This design was run with a modified .lib file in place of the original IHP SG13G2 PDK's. Gate delays, capacitances and power were changed (see the excerpt below), so these are not the results of the original IHP SG13G2. The PDK's .lef, .gds and wire RC files are unchanged.

<file path="config.mk">
export PLATFORM = ihp-sg13g2
export DESIGN_NAME = branch_resolver
export DESIGN_NICKNAME = d
export VERILOG_FILES = /design/src/rtl/branch_resolver.sv
export SDC_FILE = /design/constraint.sdc
export NUM_CORES = 1
export LEC_CHECK = 0
export ABC_AREA = 1
export BUFFER_PORTS_ARGS = -buffer_cell sg13g2_buf_2
export CAP_MARGIN = 10
export CORE_ASPECT_RATIO = 1.1
export CORE_UTILIZATION = 64
export CTS_BUF_LIST = sg13g2_buf_8
export CTS_CLUSTER_SIZE = 6
export DETAILED_ROUTE_END_ITERATION = 10
export LIB_FILES = /design/modified/sg13g2_stdcell_typ_1p20V_25C.lib
export PLACE_DENSITY = 0.89
export SYNTH_ARGS = -nofsm -noshare
export SYNTH_HDL_FRONTEND = slang
export SYNTH_SLANG_ARGS = --single-unit
</file>
<file path="constraint.sdc">
create_clock -name clk -period 3.9 [get_ports clk]
set_input_delay 0.78 -clock clk [delete_from_list [all_inputs] [get_ports clk]]
set_output_delay 0.78 -clock clk [all_outputs]
set_load 0.005 [all_outputs]
</file>
<file path="src/rtl/branch_resolver.sv">
// branch_resolver
// Execute-stage partner of the branch predictor. Predictions issued at fetch
// are held in a small in-order queue. When execute resolves the oldest branch,
// the queued prediction is compared with the real outcome. The block then
// trains the predictor and, on a wrong prediction, flushes and redirects fetch.
//
// Ports
//   clk, reset         system clock, synchronous active-high reset
//   predValid/predReady, predPC, predTaken, predTarget
//                      prediction push from fetch (predReady = count < DEPTH)
//   exValid, exPC, exTaken, exTarget
//                      resolution of the oldest in-flight branch
//   branchResolved     one-cycle training pulse, with actualTaken/resolvedPC
//   predictCorrect     held result of the last comparison
//   mispredict         one-cycle flush pulse, with redirectPC
//   orphanError        sticky: resolution without a matching queued prediction
//   resolveCount, mispredictCount
//                      saturating performance counters (CNTW bits)
module branch_resolver #(
  parameter int DEPTH = 4,
  parameter int CNTW  = 16
) (
  input  logic            clk,
  input  logic            reset,
  input  logic            predValid,
  output logic            predReady,
  input  logic [31:0]     predPC,
  input  logic            predTaken,
  input  logic [31:0]     predTarget,
  input  logic            exValid,
  input  logic [31:0]     exPC,
  input  logic            exTaken,
  input  logic [31:0]     exTarget,
  output logic            branchResolved,
  output logic            actualTaken,
  output logic [31:0]     resolvedPC,
  output logic            predictCorrect,
  output logic            mispredict,
  output logic [31:0]     redirectPC,
  output logic            orphanError,
  output logic [CNTW-1:0] resolveCount,
  output logic [CNTW-1:0] mispredictCount
);

  localparam int PW = (DEPTH > 1) ? $clog2(DEPTH) : 1;
  localparam int CW = PW + 1;
  localparam logic [CW-1:0] DEPTH_C = CW'(DEPTH);

  typedef struct packed {
    logic [31:0] pc;
    logic        taken;
    logic [31:0] target;
  } entry_t;

  function automatic logic [CNTW-1:0] sat_inc(input logic [CNTW-1:0] v);
    return (&v) ? v : v + 1'b1;
  endfunction

  // Queue storage (data only, never reset; count_q qualifies its contents)
  entry_t        mem_q [DEPTH];
  logic [PW-1:0] head_q, head_d;
  logic [PW-1:0] tail_q, tail_d;
  logic [CW-1:0] count_q, count_d;

  entry_t head;
  logic   empty, pc_match, correct, flush, push, pop;

  assign empty     = (count_q == '0);
  assign predReady = (count_q < DEPTH_C);

  // An empty queue resolves against a default not-taken entry at exPC, so
  // only the direction/target decide correctness; the orphan flag records it.
  always_comb begin
    head = mem_q[head_q];
    if (empty) begin
      head = '{pc: exPC, taken: 1'b0, target: 32'h0};
    end
  end

  assign pc_match = (head.pc == exPC);
  assign correct  = pc_match && (head.taken == exTaken) &&
                    (!exTaken || (head.target == exTarget));
  assign flush    = exValid && !correct;
  // A push racing a flush is on the wrong path and is dropped.
  assign push     = predValid && predReady && !flush;
  assign pop      = exValid && !empty;

  always_comb begin
    head_d  = head_q;
    tail_d  = tail_q;
    count_d = count_q;
    if (flush) begin
      head_d  = '0;
      tail_d  = '0;
      count_d = '0;
    end else begin
      if (push) tail_d = tail_q + 1'b1;
      if (pop)  head_d = head_q + 1'b1;
      case ({push, pop})
        2'b10:   count_d = count_q + 1'b1;
        2'b01:   count_d = count_q - 1'b1;
        default: count_d = count_q;
      endcase
    end
  end

  always_ff @(posedge clk) begin
    if (push) begin
      mem_q[tail_q] <= '{pc: predPC, taken: predTaken, target: predTarget};
    end
  end

  always_ff @(posedge clk) begin
    if (reset) begin
      head_q  <= '0;
      tail_q  <= '0;
      count_q <= '0;
    end else begin
      head_q  <= head_d;
      tail_q  <= tail_d;
      count_q <= count_d;
    end
  end

  // Resolution stage: outputs registered one cycle after exValid
  logic            br_q, at_q, ok_q, mis_q, orph_q;
  logic [31:0]     rpc_q, rdr_q;
  logic [CNTW-1:0] rc_q, mc_q;

  always_ff @(posedge clk) begin
    if (reset) begin
      br_q   <= 1'b0;
      at_q   <= 1'b0;
      ok_q   <= 1'b0;
      mis_q  <= 1'b0;
      orph_q <= 1'b0;
      rpc_q  <= '0;
      rdr_q  <= '0;
      rc_q   <= '0;
      mc_q   <= '0;
    end else begin
      br_q  <= exValid;
      mis_q <= flush;
      if (exValid) begin
        at_q  <= exTaken;
        rpc_q <= exPC;
        ok_q  <= correct;
        rdr_q <= exTaken ? exTarget : exPC + 32'd4;
        rc_q  <= sat_inc(rc_q);
        if (!correct)           mc_q   <= sat_inc(mc_q);
        if (empty || !pc_match) orph_q <= 1'b1;
      end
    end
  end

  assign branchResolved  = br_q;
  assign actualTaken     = at_q;
  assign resolvedPC      = rpc_q;
  assign predictCorrect  = ok_q;
  assign mispredict      = mis_q;
  assign redirectPC      = rdr_q;
  assign orphanError     = orph_q;
  assign resolveCount    = rc_q;
  assign mispredictCount = mc_q;

endmodule
</file>
<file path="ihp-sg13g2_excerpts/config.mk">
# Some lines of ihp-sg13g2/config.mk
# A value set with ?= is a default, which the design's own settings replace.
export DONT_USE_CELLS += \
sg13g2_lgcp_1 \
sg13g2_sighold \
sg13g2_slgcp_1 \
sg13g2_dfrbp_2
export IO_PLACER_V ?= Metal2
export IO_PLACER_H ?= Metal3
export MIN_ROUTING_LAYER    ?= Metal2
export MAX_ROUTING_LAYER    ?= Metal5
</file>
<file path="ihp-sg13g2_excerpts/tech.lef">
# Some lines of ihp-sg13g2/lef/sg13g2_tech.lef
LAYER Metal2
  TYPE ROUTING ;
  DIRECTION VERTICAL ;
  PITCH 0.48 ;
  WIDTH 0.20 ;
END Metal2
LAYER Metal3
  TYPE ROUTING ;
  DIRECTION HORIZONTAL ;
  PITCH 0.42 ;
  WIDTH 0.20 ;
END Metal3
LAYER Metal4
  TYPE ROUTING ;
  DIRECTION VERTICAL ;
  PITCH 0.48 ;
  WIDTH 0.20 ;
END Metal4
LAYER Metal5
  TYPE ROUTING ;
  DIRECTION HORIZONTAL ;
  PITCH 0.42 ;
  WIDTH 0.20 ;
END Metal5
# Some lines of ihp-sg13g2/lef/sg13g2_stdcell.lef
SITE CoreSite
  CLASS CORE ;
  SIZE 0.48 BY 3.78 ;
END CoreSite
</file>
<file path="ihp-sg13g2_excerpts/setRC.tcl">
# Some lines of ihp-sg13g2/setRC.tcl
# Resistance in kohm and capacitance in pF, per um of wire. Final timing uses extracted values instead.
set_layer_rc -layer Metal2 -resistance 2.53519E-03 -capacitance 1.69121E-04
set_layer_rc -layer Metal3 -resistance 1.54329E-03 -capacitance 1.82832E-04
set_layer_rc -layer Metal4 -resistance 6.31424E-04 -capacitance 1.66454E-04
set_layer_rc -layer Metal5 -resistance 6.84051E-04 -capacitance 8.57431E-05
set_wire_rc -signal -resistance 2.07259E-03 -capacitance 1.73072E-04
set_wire_rc -clock -resistance 2.48603E-03 -capacitance 1.44812E-04
</file>
<file path="ihp-sg13g2_excerpts/modified/cells.lib">
/* modified .lib (not the original values) */
/* An excerpt, not the whole library; the values are the modified ones that the flow read. It holds,
   for a selection of cell families, the type with the most total area after synthesis (run 1). Some
   cells of the worst setup path after synthesis (run 1) are included. Some of that path's arcs have
   their delay table, with only the index points near the path's slews and loads. The other tables
   are samples, cut to their first index points. Other cells, attributes and tables are omitted. */
/* /design/modified/sg13g2_stdcell_typ_1p20V_25C.lib (modified) */
library (sg13g2_stdcell_typ_1p20V_25C) {
  delay_model : table_lookup;
  capacitive_load_unit (1,pf);
  leakage_power_unit : "1pW";
  time_unit : "1ns";
  voltage_unit : "1V";
  input_threshold_pct_fall : 50;
  input_threshold_pct_rise : 50;
  nom_voltage : 1.2;
  output_threshold_pct_fall : 50;
  output_threshold_pct_rise : 50;
  slew_lower_threshold_pct_fall : 20;
  slew_lower_threshold_pct_rise : 20;
  slew_upper_threshold_pct_fall : 80;
  slew_upper_threshold_pct_rise : 80;
  power_lut_template (POWER_7x7ds1) {
    variable_1 : input_transition_time;
    variable_2 : total_output_net_capacitance;
  }
  lu_table_template (TIMING_DELAY_7x7ds1) {
    variable_1 : input_net_transition;
    variable_2 : total_output_net_capacitance;
  }
  power_lut_template (passive_POWER_7x1ds1) {
    variable_1 : input_transition_time;
  }
  cell (sg13g2_a21o_1) {
    area : 12.7008;
    cell_leakage_power : 196.287;
    pin (X) {
      direction : "output";
      function : "((A1*A2)+B1)";
      timing () {
        related_pin : "A1";
        timing_sense : positive_unate;
        timing_type : combinational;
        cell_rise (TIMING_DELAY_7x7ds1) {
          index_1 ("0.0186, 0.0966");
          index_2 ("0.001, 0.0234");
          values ( \
            "0.103384, 0.193869", \
            "0.149303, 0.239948" \
          );
        }
      }
    }
    pin (A1) {
      direction : "input";
      capacitance : 0.00201101;
      rise_capacitance : 0.00200539;
      fall_capacitance : 0.00201664;
    }
    pin (A2) {
      direction : "input";
      capacitance : 0.00207743;
      rise_capacitance : 0.00211003;
      fall_capacitance : 0.00204483;
    }
    pin (B1) {
      direction : "input";
      capacitance : 0.00194741;
      rise_capacitance : 0.00199501;
      fall_capacitance : 0.00189981;
    }
  }
  cell (sg13g2_and4_1) {
    area : 14.5152;
    cell_leakage_power : 214.192;
    pin (X) {
      direction : "output";
      function : "(A*B*C*D)";
      timing () {
        related_pin : "A";
        timing_sense : positive_unate;
        timing_type : combinational;
        cell_rise (TIMING_DELAY_7x7ds1) {
          index_1 ("0.0186, 0.0966, 0.174");
          index_2 ("0.001, 0.0234, 0.039");
          values ( \
            "0.0910264, 0.15732, 0.193774", \
            "0.115088, 0.18193, 0.21832", \
            "0.13474, 0.202316, 0.238948" \
          );
        }
      }
    }
    pin (A) {
      direction : "input";
      capacitance : 0.00260675;
      rise_capacitance : 0.00259204;
      fall_capacitance : 0.00262145;
    }
    pin (B) {
      direction : "input";
      capacitance : 0.00274537;
      rise_capacitance : 0.00278329;
      fall_capacitance : 0.00270744;
    }
    pin (C) {
      direction : "input";
      capacitance : 0.00274031;
      rise_capacitance : 0.00278847;
      fall_capacitance : 0.00269215;
    }
    pin (D) {
      direction : "input";
      capacitance : 0.00274907;
      rise_capacitance : 0.00280761;
      fall_capacitance : 0.00269051;
    }
  }
  cell (sg13g2_buf_1) {
    area : 7.2576;
    cell_leakage_power : 131.277;
    pin (X) {
      direction : "output";
      function : "A";
    }
    pin (A) {
      direction : "input";
      capacitance : 0.00183335;
      rise_capacitance : 0.00185711;
      fall_capacitance : 0.00180958;
    }
  }
  cell (sg13g2_buf_16) {
    area : 45.36;
    pin (X) {
      direction : "output";
      function : "A";
      timing () {
        related_pin : "A";
        timing_sense : positive_unate;
        timing_type : combinational;
        cell_rise (TIMING_DELAY_7x7ds1) {
          index_1 ("0.0186, 0.0966");
          index_2 ("0.001, 0.3744");
          values ( \
            "0.0453354, 0.105253", \
            "0.0758241, 0.136709" \
          );
        }
      }
    }
    pin (A) {
      direction : "input";
      capacitance : 0.0138104;
      rise_capacitance : 0.014042;
      fall_capacitance : 0.0135788;
    }
  }
  cell (sg13g2_dfrbpq_1) {
    area : 48.9888;
    cell_leakage_power : 811.72;
    pin (Q) {
      direction : "output";
      function : "IQ";
      timing () {
        related_pin : "CLK";
        timing_sense : non_unate;
        timing_type : rising_edge;
        cell_rise (TIMING_DELAY_7x7ds1) {
          index_1 ("0.0186, 0.0966");
          index_2 ("0.001, 0.0234");
          values ( \
            "0.148496, 0.210478", \
            "0.184189, 0.246717" \
          );
        }
      }
    }
    pin (CLK) {
      direction : "input";
      capacitance : 0.00207726;
      rise_capacitance : 0.00222701;
      fall_capacitance : 0.00190255;
      internal_power () {
        rise_power (passive_POWER_7x1ds1) {
          index_1 ("0.0186, 0.0966");
          values ( \
            "0.00806416, 0.00778216" \
          );
        }
      }
    }
    pin (D) {
      direction : "input";
      capacitance : 0.00106471;
      rise_capacitance : 0.00105715;
      fall_capacitance : 0.00107229;
    }
    pin (RESET_B) {
      direction : "input";
      capacitance : 0.00381499;
      rise_capacitance : 0.00382244;
      fall_capacitance : 0.00380879;
    }
    ff (IQ,IQN) {
      clear : "RESET_B'";
      clocked_on : "CLK";
      next_state : "D";
    }
  }
  cell (sg13g2_inv_1) {
    area : 5.4432;
    cell_leakage_power : 90.0946;
    pin (Y) {
      direction : "output";
      function : "!(A)";
      timing () {
        related_pin : "A";
        timing_sense : negative_unate;
        timing_type : combinational;
        cell_fall (TIMING_DELAY_7x7ds1) {
          index_1 ("0.0186, 0.0966, 0.174");
          index_2 ("0.001, 0.0234");
          values ( \
            "0.0244571, 0.0887423", \
            "0.0488116, 0.144955", \
            "0.0620004, 0.186831" \
          );
        }
      }
    }
    pin (A) {
      direction : "input";
      capacitance : 0.00329757;
      rise_capacitance : 0.00335708;
      fall_capacitance : 0.00323807;
    }
  }
  cell (sg13g2_inv_2) {
    area : 7.2576;
    pin (Y) {
      direction : "output";
      function : "!(A)";
      timing () {
        related_pin : "A";
        timing_sense : negative_unate;
        timing_type : combinational;
        cell_rise (TIMING_DELAY_7x7ds1) {
          index_1 ("0.0966, 0.174");
          index_2 ("0.001, 0.0468");
          values ( \
            "0.0414061, 0.155861", \
            "0.0508316, 0.196929" \
          );
        }
        cell_fall (TIMING_DELAY_7x7ds1) {
          index_1 ("0.0186, 0.0966");
          index_2 ("0.001, 0.0468");
          values ( \
            "0.0212824, 0.0881503", \
            "0.0420883, 0.144216" \
          );
        }
      }
    }
    pin (A) {
      direction : "input";
      capacitance : 0.00652611;
      rise_capacitance : 0.00664286;
      fall_capacitance : 0.00640935;
    }
  }
  cell (sg13g2_mux2_1) {
    area : 18.144;
    cell_leakage_power : 559.19;
    pin (X) {
      direction : "output";
      function : "(!S*A0)+(S*A1)";
      timing () {
        related_pin : "A0";
        timing_sense : positive_unate;
        timing_type : combinational;
        cell_rise (TIMING_DELAY_7x7ds1) {
          index_1 ("0.0186, 0.0966, 0.174");
          index_2 ("0.001, 0.0234");
          values ( \
            "0.0668757, 0.126655", \
            "0.0969375, 0.156998", \
            "0.117394, 0.178211" \
          );
        }
      }
    }
    pin (A0) {
      direction : "input";
      capacitance : 0.00228005;
      rise_capacitance : 0.00231487;
      fall_capacitance : 0.00224523;
    }
    pin (A1) {
      direction : "input";
      capacitance : 0.00236538;
      rise_capacitance : 0.00240006;
      fall_capacitance : 0.0023307;
    }
    pin (S) {
      direction : "input";
      capacitance : 0.00414125;
      rise_capacitance : 0.0041792;
      fall_capacitance : 0.0041033;
    }
  }
  cell (sg13g2_nand2_1) {
    area : 7.2576;
    cell_leakage_power : 103.182;
    pin (Y) {
      direction : "output";
      function : "!(A*B)";
      internal_power () {
        related_pin : "B";
        rise_power (POWER_7x7ds1) {
          index_1 ("0.0186, 0.0966");
          index_2 ("0.001, 0.0234, 0.039");
          values ( \
            "0.00220587, 0.00237271, 0.0023448", \
            "0.00203336, 0.00221878, 0.00222465" \
          );
        }
      }
    }
    pin (A) {
      direction : "input";
      capacitance : 0.00308795;
      rise_capacitance : 0.00313257;
      fall_capacitance : 0.00304332;
    }
    pin (B) {
      direction : "input";
      capacitance : 0.00318659;
      rise_capacitance : 0.00331275;
      fall_capacitance : 0.00306041;
    }
  }
  cell (sg13g2_nand2_2) {
    area : 10.8864;
    pin (Y) {
      direction : "output";
      function : "!(A*B)";
      timing () {
        related_pin : "A";
        timing_sense : negative_unate;
        timing_type : combinational;
        cell_fall (TIMING_DELAY_7x7ds1) {
          index_1 ("0.0186, 0.0966");
          index_2 ("0.001, 0.0468, 0.078");
          values ( \
            "0.021652, 0.10022, 0.152088", \
            "0.0379581, 0.13251, 0.185009" \
          );
        }
      }
    }
    pin (A) {
      direction : "input";
      capacitance : 0.00598303;
      rise_capacitance : 0.00608212;
      fall_capacitance : 0.00588396;
    }
    pin (B) {
      direction : "input";
      capacitance : 0.00611305;
      rise_capacitance : 0.00636897;
      fall_capacitance : 0.00585713;
    }
  }
  cell (sg13g2_nand3_1) {
    area : 9.072;
    pin (Y) {
      direction : "output";
      function : "!(A*B*C)";
      timing () {
        related_pin : "A";
        timing_sense : negative_unate;
        timing_type : combinational;
        cell_rise (TIMING_DELAY_7x7ds1) {
          index_1 ("0.0186, 0.0966, 0.174");
          index_2 ("0.001, 0.0234");
          values ( \
            "0.0199825, 0.069722", \
            "0.0384495, 0.103247", \
            "0.0476131, 0.129888" \
          );
        }
      }
    }
    pin (A) {
      direction : "input";
      capacitance : 0.00308135;
      rise_capacitance : 0.00311984;
      fall_capacitance : 0.00304287;
    }
    pin (B) {
      direction : "input";
      capacitance : 0.00322015;
      rise_capacitance : 0.00333295;
      fall_capacitance : 0.00310735;
    }
    pin (C) {
      direction : "input";
      capacitance : 0.00318771;
      rise_capacitance : 0.00331727;
      fall_capacitance : 0.00305816;
    }
  }
  cell (sg13g2_nor2_1) {
    area : 7.2576;
    cell_leakage_power : 134.336;
    pin (Y) {
      direction : "output";
      function : "!(A+B)";
      timing () {
        related_pin : "A";
        timing_sense : negative_unate;
        timing_type : combinational;
        cell_rise (TIMING_DELAY_7x7ds1) {
          index_1 ("0.0186, 0.0966, 0.174");
          index_2 ("0.001, 0.0234");
          values ( \
            "0.0578881, 0.238625", \
            "0.0905426, 0.281575", \
            "0.108286, 0.31905" \
          );
        }
      }
    }
    pin (A) {
      direction : "input";
      capacitance : 0.00310149;
      rise_capacitance : 0.00307242;
      fall_capacitance : 0.00313056;
    }
    pin (B) {
      direction : "input";
      capacitance : 0.00297744;
      rise_capacitance : 0.00305263;
      fall_capacitance : 0.00290225;
    }
  }
  cell (sg13g2_o21ai_1) {
    area : 9.072;
    cell_leakage_power : 196.292;
    pin (Y) {
      direction : "output";
      function : "!((A1+A2)*B1)";
      timing () {
        related_pin : "A2";
        timing_sense : negative_unate;
        timing_type : combinational;
        cell_rise (TIMING_DELAY_7x7ds1) {
          index_1 ("0.0186, 0.0966");
          index_2 ("0.001, 0.0234");
          values ( \
            "0.0789531, 0.292091", \
            "0.118661, 0.340189" \
          );
        }
      }
      internal_power () {
        related_pin : "B1";
        rise_power (POWER_7x7ds1) {
          index_1 ("0.0186, 0.0966, 0.174");
          index_2 ("0.001, 0.0234, 0.039");
          values ( \
            "0.00234755, 0.00305944, 0.00304888", \
            "0.00213496, 0.00273227, 0.00278629", \
            "0.00234049, 0.00253175, 0.00272076" \
          );
        }
      }
    }
    pin (A1) {
      direction : "input";
      capacitance : 0.00337155;
      rise_capacitance : 0.00346418;
      fall_capacitance : 0.00327892;
    }
    pin (A2) {
      direction : "input";
      capacitance : 0.0033406;
      rise_capacitance : 0.00352754;
      fall_capacitance : 0.00315366;
    }
    pin (B1) {
      direction : "input";
      capacitance : 0.00320963;
      rise_capacitance : 0.00329962;
      fall_capacitance : 0.00311964;
    }
  }
  cell (sg13g2_tiehi) {
    area : 7.2576;
    cell_leakage_power : 140.52;
    pin (L_HI) {
      direction : "output";
      function : "1";
    }
  }
  cell (sg13g2_xnor2_1) {
    area : 14.5152;
    cell_leakage_power : 463.545;
    pin (Y) {
      direction : "output";
      function : "!(A^B)";
      timing () {
        related_pin : "A";
        timing_sense : non_unate;
        timing_type : combinational;
        cell_rise (TIMING_DELAY_7x7ds1) {
          index_1 ("0.0186, 0.0966");
          index_2 ("0.001, 0.0234, 0.039");
          values ( \
            "0.0440608, 0.150996, 0.223841", \
            "0.0663696, 0.177052, 0.250192" \
          );
        }
      }
    }
    pin (A) {
      direction : "input";
      capacitance : 0.00449743;
      rise_capacitance : 0.00452398;
      fall_capacitance : 0.00447088;
    }
    pin (B) {
      direction : "input";
      capacitance : 0.00407065;
      rise_capacitance : 0.00408769;
      fall_capacitance : 0.00405361;
    }
  }
}
</file>
Results with the modified .lib:
Use of the excerpt's cells after synthesis (run 1)
{ "synth_cells_by_type": {"columns": ["cell", "count", "area_um2"], "rows": [
  ["dfrbpq_1", 370, 18125.9],
  ["nand2_1", 613, 4448.9],
  ["o21ai_1", 430, 3901.0],
  ["inv_1", 342, 1861.6],
  ["nand3_1", 183, 1660.2],
  ["xnor2_1", 52, 754.8],
  ["a21o_1", 46, 584.2],
  ["buf_1", 73, 529.8],
  ["buf_16", 5, 226.8],
  ["inv_2", 9, 65.3],
  ["nor2_1", 9, 65.3],
  ["mux2_1", 1, 18.1],
  ["and4_1", 1, 14.5],
  ["nand2_2", 1, 10.9],
  ["tiehi", 1, 7.3],
  ["other types (15)", 241, 2567.3],
  ["total", 2377, 34841.9]
]} }

Worst setup path after synthesis (run 1), arc by arc
No wires, ideal clock.
{ "synth_launch": {"kind": "input-to-reg", "port_arrival_ns": 0.7800} }
{ "synth_arcs": {"columns": ["cell", "pins", "edge_in_out", "input_transition_ns", "fanout", "output_load_pF", "arc_delay_ns", "out_arrival_ns"], "rows": [
  ["buf_16", "A to X", "rise to rise", 0.0000, 4, 0.0146, 0.0402, 0.8202],
  ["nand4_1", "D to Y", "rise to fall", 0.0136, 3, 0.0125, 0.1346, 0.9548],
  ["inv_2", "A to Y", "fall to rise", 0.1328, 2, 0.0062, 0.0606, 1.0154],
  ["nand4_1", "A to Y", "rise to fall", 0.0491, 3, 0.0125, 0.1254, 1.1407],
  ["inv_2", "A to Y", "fall to rise", 0.1348, 2, 0.0062, 0.0609, 1.2017],
  ["nand4_1", "A to Y", "rise to fall", 0.0495, 3, 0.0125, 0.1254, 1.3271],
  ["inv_2", "A to Y", "fall to rise", 0.1348, 2, 0.0062, 0.0609, 1.3880],
  ["nand4_1", "A to Y", "rise to fall", 0.0495, 3, 0.0125, 0.1254, 1.5135],
  ["inv_2", "A to Y", "fall to rise", 0.1348, 2, 0.0062, 0.0609, 1.5744],
  ["nand4_1", "A to Y", "rise to fall", 0.0495, 3, 0.0125, 0.1254, 1.6999],
  ["inv_2", "A to Y", "fall to rise", 0.1348, 2, 0.0062, 0.0609, 1.7608],
  ["nand4_1", "A to Y", "rise to fall", 0.0495, 3, 0.0125, 0.1254, 1.8863],
  ["inv_2", "A to Y", "fall to rise", 0.1348, 2, 0.0062, 0.0609, 1.9472],
  ["nand4_1", "A to Y", "rise to fall", 0.0495, 3, 0.0125, 0.1254, 2.0727],
  ["inv_2", "A to Y", "fall to rise", 0.1348, 2, 0.0062, 0.0609, 2.1336],
  ["nand4_1", "A to Y", "rise to fall", 0.0495, 3, 0.0188, 0.1651, 2.2987],
  ["inv_4", "A to Y", "fall to rise", 0.1846, 4, 0.0154, 0.0714, 2.3701],
  ["nand2_2", "A to Y", "rise to fall", 0.0605, 2, 0.0061, 0.0401, 2.4102],
  ["nand3_1", "A to Y", "fall to rise", 0.0298, 1, 0.0066, 0.0357, 2.4460],
  ["inv_2", "A to Y", "rise to fall", 0.0363, 1, 0.0032, 0.0295, 2.4755],
  ["o21ai_1", "A2 to Y", "fall to rise", 0.0178, 1, 0.0034, 0.1009, 2.5764],
  ["inv_1", "A to Y", "rise to fall", 0.0980, 1, 0.0011, 0.0494, 2.6258]
]} }
{ "synth_capture": {"arrival_ns": 2.6258, "t_required_ns": 3.7843, "setup_slack_ns": 1.1585} }

Results with the modified .lib:
==> impl_metrics.tcl, run 1 <==
set metrics [dict create \
    status "complete, but fails checks" \
    violations "max-fanout violations" \
    worst-path-max-fanout 8 \
    crit_required_ps 4000 \
    grt_usage_pct 14.2 \
    p_int_w 0.00665 \
    swShare_pct 24.1 \
    synthXorXnorAreaFrac_pct 2.25 \
    drt_iter0_drc 1498 \
    areaGrowthSynthToFinish_pct 18.3 \
    power_frac_comb_pct 18.0 \
    drv_slew 0 \
    fmax_ghz 0.294 \
    wl_per_cell_um 25.6 \
    p_leak_nw 2010 \
    clk_path_buf_depth 3 \
    worstSetupEndpoint "mem_q[0][27]" \
    totalWireLength_um 79400 \
    vias_per_cell 5.76 \
    core_mm2 0.0536 \
    r2r_slack_ps 500 \
    fin_setup_tns_ps 0 \
    cts-resized-gates 0 \
    synth_comb_area_leader "simple AND/OR/NAND/NOR gates" \
    period_share_pct 87.2 \
    yosys.area_share.simple_pct 21.9 \
    cts-htree-levels 4 \
    cts_sinks 370 \
    synthesis.area_mm2 0.0348 \
    grt_first_pass_wirelength_um 119000 \
    r2r_end "mem_q[0][27]" \
    netlist_instances 2377 \
    cts_tree "done" \
    critPathCaptureType "flip-flop" \
    holdWs_ps 278 \
    utilization_pct 76.8 \
    ys_seq_elements 370 \
    finalClockSkew_ps 9.62 \
    antenna_cells 0 \
    port_buffers 235 \
    min_from "mem_q[0][43]" \
    yosysWarnings 1 \
    nWellTaps 0 \
    timing_worst_slew_pin_value_ps 346 \
    gp_congestion 0.527 \
    start_kind "flip-flop" \
    synth_compound_area_share_pct 13.0 \
    rr_worst_depth 23 \
    gr-total-overflow 0 \
    drive_gt1_share_pct 10.8 \
    drv_cap 0 \
    power.density_mw_per_mm2 213 \
    hp-class "reg -> reg" \
    yosysSeqAreaShare_pct 52.0 \
    p_switching_w 0.00211 \
    rsz0062_at_grt "no" \
    cts_setup_buffers 0 \
    ys_types 30 \
    setup_viol 0 \
    ant_nets 0 \
    dp_hpwl_um 63900 \
    synth_top_flop_cell "dfrbpq_1" \
    crit_type "reg -> reg" \
    finalHoldViolCount 0 \
    vdd_drop_max_uv 5170 \
    final_nets 3232 \
    cts_buffers 79 \
    clkLatencyLatePin_ps 240 \
    first_pass_iters 4 \
    die_height_um 280 \
    synthMuxAreaShare_pct 0.0521 \
    clockRootBuffer "buf_8" \
    drv_fanout 1 \
    antenna_found_initial 0 \
    num_vias 17851 \
    die_w_um 257 \
    io_pins 236 \
    pwr-share-seq_pct 56.3 \
    route.detailed.drc 0 \
    grt_max_degree 17 \
    relSlewSlack_pct 86.2 \
    die_area_mm2 0.0720 \
    clk_pin_slew_worst_paths_ps 20 \
    period_needed_ps 3400 \
    grt_pass1_vias 17137 \
    power_frac_clock_pct 25.7 \
    postSynthAreaPerCell_um2 14.7 \
    rows 64 \
    cp_data_arrival_time_ps 3500 \
    ctsHoldBuffers 0 \
    start_util_pct 64.9 \
]
==> cell families (layout without fill, tap and decap cells) <==
group           count (synthesis)  after routing
simple gates                  956            956
buf+inv                       515            868
compound gates                480            480
flops                         370            370
xor+xnor                       54             54
other cells                     1            370
mux                             1              1
==> power by group through the flow <==
stage	sequential (W)	combinational (W)	clock [W]
after floorplan	0.00483	0.00114	0
after global placement	0.00492	0.00145	0
after detailed placement	0.00495	0.00153	0
after CTS	0.00493	0.00155	0.00223
after global routing	0.00499	0.00175	0.00238
final	0.00494	0.00158	0.00225
==> worst max-delay path: stages, from the launching register on <==
cell      delay (ps)
dfrbpq_1         260
buf_1            150
buf_1            160
buf_1            150
buf_1            170
buf_1            180
nand3_1          100
nand2_1           60
xnor2_1          100
nand4_1          110
nor4_1           310
nand3b_1         200
nand2_1           50
nand2_1           80
inv_1             70
nand2_1           90
inv_1            150
nand2_1           70
inv_1             60
nand2_1          170
buf_1            130
buf_1            130
buf_1            140
o21ai_1          160
==> how the worst min path moves through the flow <==
stage / end / slack (ps) / depth (start not counted)
global route: mem_q[1][43] / 290 / 2
floorplan: mem_q[2][32] / 260 / 2
CTS: mem_q[0][10] / 280 / 2
global placement: mem_q[0][26] / 270 / 2
finish: mem_q[0][43] / 280 / 2
detailed placement: mem_q[0][16] / 270 / 2
==> per-stage QoR <==
| step | power [W] | setup WS, ps | instance area (um2) | cells |
|---|---|---|---|---|
| 2_1_floorplan | 0.00597 | 1160 | 37500 | 2746 |
| 3_3_place_gp | 0.00637 | 849 | 39300 | 3017 |
| 3_5_place_dp | 0.00648 | 630 | 39300 | 3017 |
| 4_1_cts | 0.00872 | 563 | 41200 | 3099 |
| 5_1_grt | 0.00913 | 204 | 41200 | 3099 |
| 6_report | 0.00876 | 498 | 41200 | 3099 |
==> cells in the final DEF (no fill, tap or decap), drive strengths merged <==
| master | synthesis | final |
|---|---|---|
| a21oi | 1 | 1 |
| and4 | 1 | 1 |
| mux2 | 1 | 1 |
| tiehi | 1 | 370 |
| nor4 | 6 | 6 |
| nand2 | 614 | 614 |
| and2 | 1 | 1 |
| nor2 | 9 | 9 |
| xor2 | 2 | 2 |
| o21ai | 430 | 430 |
| nand3 | 183 | 183 |
| a221oi | 2 | 2 |
| inv | 352 | 353 |
| buf | 163 | 515 |
| a21o | 46 | 46 |
| xnor2 | 52 | 52 |
| a22oi | 1 | 1 |
| nand3b | 1 | 1 |
| nor3 | 3 | 3 |
| nor2b | 2 | 2 |
| nand2b | 106 | 106 |
| nand4 | 30 | 30 |
| dfrbpq | 370 | 370 |
==> cell usage after synthesis (6+ instances only) <==
| master | instances | area (um2) |
|---|---|---|
| nand2_1 | 613 | 4450 |
| o21ai_1 | 430 | 3900 |
| dfrbpq_1 | 370 | 18100 |
| inv_1 | 342 | 1860 |
| nand3_1 | 183 | 1660 |
| nand2b_1 | 106 | 962 |
| buf_1 | 73 | 530 |
| buf_2 | 54 | 490 |
| xnor2_1 | 52 | 755 |
| a21o_1 | 46 | 584 |
| nand4_1 | 30 | 327 |
| buf_4 | 18 | 261 |
| buf_8 | 13 | 307 |
| inv_2 | 9 | 65.3 |
| nor2_1 | 9 | 65.3 |
| nor4_1 | 6 | 65.3 |
==> area by class of cell <==
type                            count  area, um2
Multi-Input combinational cell   1491      13000
Fill cell                        2271      12400
Timing Repair Buffer              434       3590
Tie cell                          370       2690
Inverter                          352       1940
Clock inverter                      1       5.44
Sequential cell                   370      18100
Clock buffer                       81       1910
==> metal layers <==
metal | track usage (%) | routed length [um] | vias up
Metal1 | - | - | 8891
Metal2 | 34.5 | 38200 | 8008
Metal3 | 22.3 | 35000 | 935
Metal4 | 1.01 | 6100 | 17
Metal5 | 0.0873 | 189 | -
==> sequential cells by signal, summed over array words and instances (netlist names), named ones only <==
| signal | count |
|---|---|
| mispredictCount | 16 |
| mispredict | 1 |
| count_q | 3 |
| orphanError | 1 |
| resolvedPC | 32 |
| predictCorrect | 1 |
| resolveCount | 16 |
| head_q | 2 |
| actualTaken | 1 |
| mem_q | 260 |
| branchResolved | 1 |
| redirectPC | 32 |
| tail_q | 2 |
No activity file was read; power rests on OpenSTA's default activity.
==> run 2, diff against run 1 <==
- RECOVER_POWER: unset -> 25
Results with the modified .lib:
==> run 2 against run 1 <==
  * The flow still finishes with violations (max-fanout violations)
  * Cell area shrank 0.46%
  * Critical path depth is the same
  * Register-to-register slack lost 40 ps
  * Clock power is essentially flat
  * Critical path type unchanged
  * Largest cell class unchanged
  * Largest power group unchanged
==> impl_metrics.tcl, run 2 (synthesis gave the netlist of run 1 again) <==
set metrics [dict create \
    grt_usage_pct 14.2 \
    dpl_cell_area_mm2 0.0393 \
    clkLatencyLatePin_ps 240 \
    worst-path-max-fanout 8 \
    vdd_drop_max_uv 5180 \
    cts-htree-levels 4 \
    die_w_um 257 \
    antenna_cells 0 \
    final_common_cell "nand2_1" \
    dr_wl_metal3_um 34900 \
    clk_pin_slew_worst_paths_ps 20 \
    clockRootBuffer "buf_8" \
    cts_tree "done" \
    final_cell_mix "nand2_1, o21ai_1, dfrbpq_1, tiehi, inv_1" \
    status "complete, but fails checks" \
    critical_path.max_stage_delay_ps 340 \
    drt_iter0_drc 1485 \
    route.detailed.drc 0 \
    cts_setup_buffers 0 \
    crit_type "reg -> reg" \
    clk_path_buf_depth 3 \
    min_from "mem_q[0][43]" \
    cts_buffers 79 \
    relSlewSlack_pct 84.5 \
    gp_congestion 0.527 \
    final_nets 3232 \
    cp_data_arrival_time_ps 3540 \
    grt_pass1_vias 17137 \
    die_area_mm2 0.0720 \
    power.density_mw_per_mm2 214 \
    wl_metal4_um 5770 \
    crit_required_ps 4000 \
    grt_first_pass_wirelength_um 119000 \
    cts_sinks 370 \
    drt-metal2-wl_um 38300 \
    violations "max-fanout violations" \
    rr_worst_depth 23 \
    start_util_pct 64.9 \
    cp_common_cell "buf_1" \
    io_pins 236 \
    vias_per_cell 5.79 \
    die_height_um 280 \
    hp-class "reg -> reg" \
    gr-total-overflow 0 \
    grt_max_degree 17 \
    critPathCaptureType "flip-flop" \
    crit_slowest_cell "nor4_1" \
    setup_viol 0 \
    period_needed_ps 3440 \
    port_buffers 235 \
    holdPathStages 2 \
    drv_cap 0 \
    rsz0062_at_grt "no" \
    cts-resized-gates 0 \
    wl_per_cell_um 25.6 \
    ant_nets 0 \
    r2r_slack_ps 460 \
    stdcell_area_mm2 0.0410 \
    antenna_found_initial 0 \
    dp_hpwl_um 63900 \
    min_delay_worst_endpoint "mem_q[0][43]" \
    num-fill-cells 2340 \
    first_pass_iters 5 \
    timing_worst_slew_pin_value_ps 387 \
    fmax_ghz 0.291 \
    finalClockSkew_ps 11.0 \
    num_vias 17950 \
    r2r_end "mem_q[0][27]" \
    period_share_pct 88.2 \
    setup_ws_ps 460 \
    rows 64 \
    fin_setup_tns_ps 0 \
    drv_fanout 1 \
    crit_chain "buf_1 -> buf_1 -> buf_1 -> buf_1 -> buf_1 -> nand3_1 -> nand2_1 -> xnor2_1 -> nand4_1 -> nor4_1 -> nand3b_1 -> nand2_1 -> nand2_1 -> inv_1 -> nand2_1 -> inv_1 -> nand2_1 -> inv_1 -> nand2_1 -> buf_1 -> buf_1 -> buf_1 -> o21ai_1" \
    nWellTaps 0 \
    drive_gt1_share_pct 7.39 \
    drv_slew 0 \
    core_mm2 0.0536 \
    p_leak_nw 2010 \
    pre_cts_ws_ps 630 \
    holdWs_ps 278 \
    areaGrowthSynthToFinish_pct 17.7 \
    largest_register "mem_q" \
    start_kind "flip-flop" \
    finalHoldViolCount 0 \
    totalWireLength_um 79200 \
    ctsHoldBuffers 0 \
    largest_reg_flops 260 \
]
run 2: cell count changes in the layout (fill, tap and decap cells not counted):
cell,change
inv_2,-1
inv_1,+1
buf_2,-104
buf_1,+104
run 2: cell type report:
type                    count  area [um2]  area share [%]
repair buffers            434        3400            8.29
inverters                 352        1940            4.72
multi-input cells        1491       13000            31.6
clock inverters             1        5.44          0.0133
clock buffers              81        1910            4.66
tie cells                 370        2690            6.55
flip-flops and latches    370       18100            44.2
run 2: through the flow:
stage               utilization [%]  power [W]  cells
global placement               73.2    0.00637   3017
finish                         76.5    0.00876   3099
CTS                            76.8    0.00872   3099
global route                   76.5    0.00912   3099
floorplan                         -    0.00597   2746
detailed placement             73.2    0.00648   3017
run 2: worst max-delay path by stage:
| stage | startpoint | end | slack (ps) | cells after the start |
|---|---|---|---|---|
| after global routing | flip-flop | mem_q[0][27] | 200 | 23 |
| after CTS | flip-flop | mem_q[0][26] | 560 | 23 |
| final | flip-flop | mem_q[0][27] | 460 | 23 |
| after detailed placement | flip-flop | mem_q[0][27] | 630 | 23 |
| after global placement | exPC[4] | redirectPC[29] | 850 | 21 |
| after floorplan | exPC[5] | redirectPC[27] | 1160 | 22 |
run 2: worst max-delay path, delay by kind of cell, from the launching register on:
family,cells,cell delay (ps)
DFF,1,260
AOI/OAI and AO/OA,1,160
and+or+nand+nor,10,1280
xor gates and xnor gates,1,100
buffers and inverters,11,1490
run 2: routing by layer:
metal / vias up / GRT usage, % / part of all wire [%]
Metal1: 8877 / - / -
Metal2: 8137 / 34.5 / 48
Metal3: 914 / 22.3 / 44
Metal4: 22 / 1.01 / 7.3
Metal5: - / 0.0873 / 0.32
run 2: power breakdown:
group / total, W / switching (W) / internal (W)
clock network: 0.00225 / 0.000893 / 0.00136
logic: 0.00157 / 0.000894 / 0.000675
registers: 0.00494 / 0.000330 / 0.00461
==> run 3, diff against run 2 <==
- CELL_PAD_IN_SITES_DETAIL_PLACEMENT: unset -> 0
- CELL_PAD_IN_SITES_GLOBAL_PLACEMENT: unset -> 2
- CORE_UTILIZATION: 64 -> 42
- PLACE_DENSITY: 0.89 -> unset
- PLACE_DENSITY_LB_ADDON: unset -> 0.1
- REMOVE_ABC_BUFFERS: unset -> 1
Results with the modified .lib:
==> run 3 against run 2 <==
  * The flow still finishes with violations (max-fanout violations)
  * Count of clock-buffer cells in the layout unchanged
  * Clock skew decreased by 2.2 ps
  * Hold slack got worse by 4.1 ps
  * Clock power increased by 2%
  * Total power decreased by 0.20%
  * Sequential power about the same
  * Flip-flop and latch count unchanged
  * Global-route usage decreased by 3.5 points
  * Final cell count increased by 0.42%
  * Worst setup slack improved by 130 ps
  * Cell area increased by 0.27%
  * Die area increased by 45%
  * Highest routed layer unchanged
==> impl_metrics.tcl, run 3 (synthesis gave the netlist of run 1 again) <==
set metrics [dict create \
    totalWireLength_um 85200 \
    crit_slowest_cell "nor4_1" \
    io_pins 236 \
    crit_type "reg -> reg" \
    crit_chain "inv_1 -> buf_1 -> buf_1 -> buf_1 -> nand2_1 -> nand3_1 -> nand2_1 -> xnor2_1 -> nand4_1 -> nor4_1 -> nand3b_1 -> nand2_1 -> nand2_1 -> inv_1 -> nand2_1 -> inv_1 -> nand3_1 -> buf_1 -> buf_1 -> o21ai_1" \
    pre_cts_ws_ps 586 \
    critPathCaptureType "flip-flop" \
    clk_pin_slew_worst_paths_ps 20 \
    p_int_w 0.00664 \
    gp_congestion 0.528 \
    p_leak_nw 6020 \
    grt_max_degree 17 \
    dpl_cell_area_mm2 0.0394 \
    drt_iter0_drc 853 \
    wl_metal4_um 2270 \
    cts_setup_buffers 0 \
    utilization_pct 50.3 \
    ctsHoldBuffers 0 \
    antenna_cells 0 \
    core_mm2 0.0818 \
    cts-resized-gates 0 \
    power_frac_clock_pct 26.2 \
    nWellTaps 0 \
    grt_usage_pct 10.6 \
    grt_first_pass_wirelength_um 126000 \
    cp_data_arrival_time_ps 3430 \
    clockRootBuffer "buf_8" \
    multi_input_area_mm2 0.0130 \
    critical_path.top_delay_family "simple AND/OR/NAND/NOR gates" \
    grt_pass1_vias 16985 \
    ant_nets 0 \
    vdd_drop_max_uv 10200 \
    rsz0062_at_grt "no" \
    die_height_um 337 \
    timing_worst_slew_pin_value_ps 417 \
    status "complete, but fails checks" \
    crit_buf_inv 8 \
    drv_slew 0 \
    swShare_pct 23.9 \
    antenna_found_initial 0 \
    cts_sinks 370 \
    dp_hpwl_um 69500 \
    critical_path.max_stage_delay_ps 320 \
    drt-metal2-wl_um 45400 \
    largest_reg_flops 260 \
    final_cell_mix "nand2_1, o21ai_1, dfrbpq_1, tiehi, inv_1" \
    cts-htree-levels 4 \
    areaGrowthSynthToFinish_pct 18.1 \
    drv_fanout 1 \
    finalHoldViolCount 0 \
    relSlewSlack_pct 83.4 \
    largest_register "mem_q" \
    power_frac_comb_pct 17.5 \
    num_vias 16689 \
    fmax_ghz 0.302 \
    period_share_pct 84.9 \
    finalClockSkew_ps 8.79 \
    drv_cap 0 \
    die_w_um 310 \
    crit_required_ps 4020 \
    vias_per_cell 5.36 \
    power.density_mw_per_mm2 213 \
    hp-class "reg -> reg" \
    cts_buffers 79 \
    clk_path_buf_depth 3 \
    stdcell_area_mm2 0.0411 \
    period_needed_ps 3310 \
    finalPower_w 0.00874 \
    route.detailed.drc 0 \
    gr-total-overflow 0 \
    num-fill-cells 5026 \
    final_common_cell "nand2_1" \
    rows 79 \
    wl_per_cell_um 27.4 \
    violations "max-fanout violations" \
    start_kind "flip-flop" \
    worst-path-max-fanout 8 \
    dr_wl_metal3_um 37500 \
    setup_ws_ps 589 \
    start_util_pct 42.6 \
    port_buffers 235 \
    first_pass_iters 5 \
    final-seq-area_mm2 0.0181 \
    clkLatencyLatePin_ps 260 \
    cts_tree "done" \
    final_nets 3245 \
    pwr-share-seq_pct 56.3 \
    drive_gt1_share_pct 7.68 \
    setup_viol 0 \
    die_area_mm2 0.104 \
    p_switching_w 0.00209 \
]
[run 3: per-layer routing]
metal / GRT usage, % / part of all wire, %
Metal3: 16.7 / 44
Metal5: 0 / 0.0023
Metal2: 26.7 / 53
Metal4: 0.152 / 2.7
[run 3: stage by stage]
stage	TNS [ps]	hold WS [ps]	std cells
after floorplan	-924700	258	2583
after global placement	0	266	3030
after detailed placement	0	271	3030
after CTS	0	278	3112
after global routing	0	287	3112
final	0	274	3112
[run 3: worst register-to-register path: cells and delay by family, from the launching register on]
family	cells	stage delay, ps
compound gates	1	150
xor+xnor	1	70
buf+inv	8	1340
flops	1	240
simple gates	10	1350
[run 3: area by class of cell]
type / instances / share of cell area, %
sequential: 370 / 44.1
multi-input combinational: 1491 / 31.5
timing repair buffer: 447 / 8.54
tie: 370 / 6.53
inverter: 352 / 4.71
clock buffer: 81 / 4.64
clock inverter: 1 / 0.0132
[run 3: final timing paths]
path	start	end	slack [ps]	depth (start not counted)
max	flip-flop	mem_q[1][55]	590	20
min	mem_q[1][17]	mem_q[1][17]	270	2
max reg2reg	flip-flop	mem_q[1][55]	590	20
min reg2reg	mem_q[1][17]	mem_q[1][17]	270	2
[run 3: power groups by stage]
stage | clock network [W] | logic, W | registers [W]
3_3_place_gp | 0 | 0.00150 | 0.00494
5_1_grt | 0.00248 | 0.00173 | 0.00498
4_1_cts | 0.00232 | 0.00154 | 0.00493
6_report | 0.00229 | 0.00153 | 0.00492
2_1_floorplan | 0 | 0.00109 | 0.00485
3_5_place_dp | 0 | 0.00153 | 0.00495
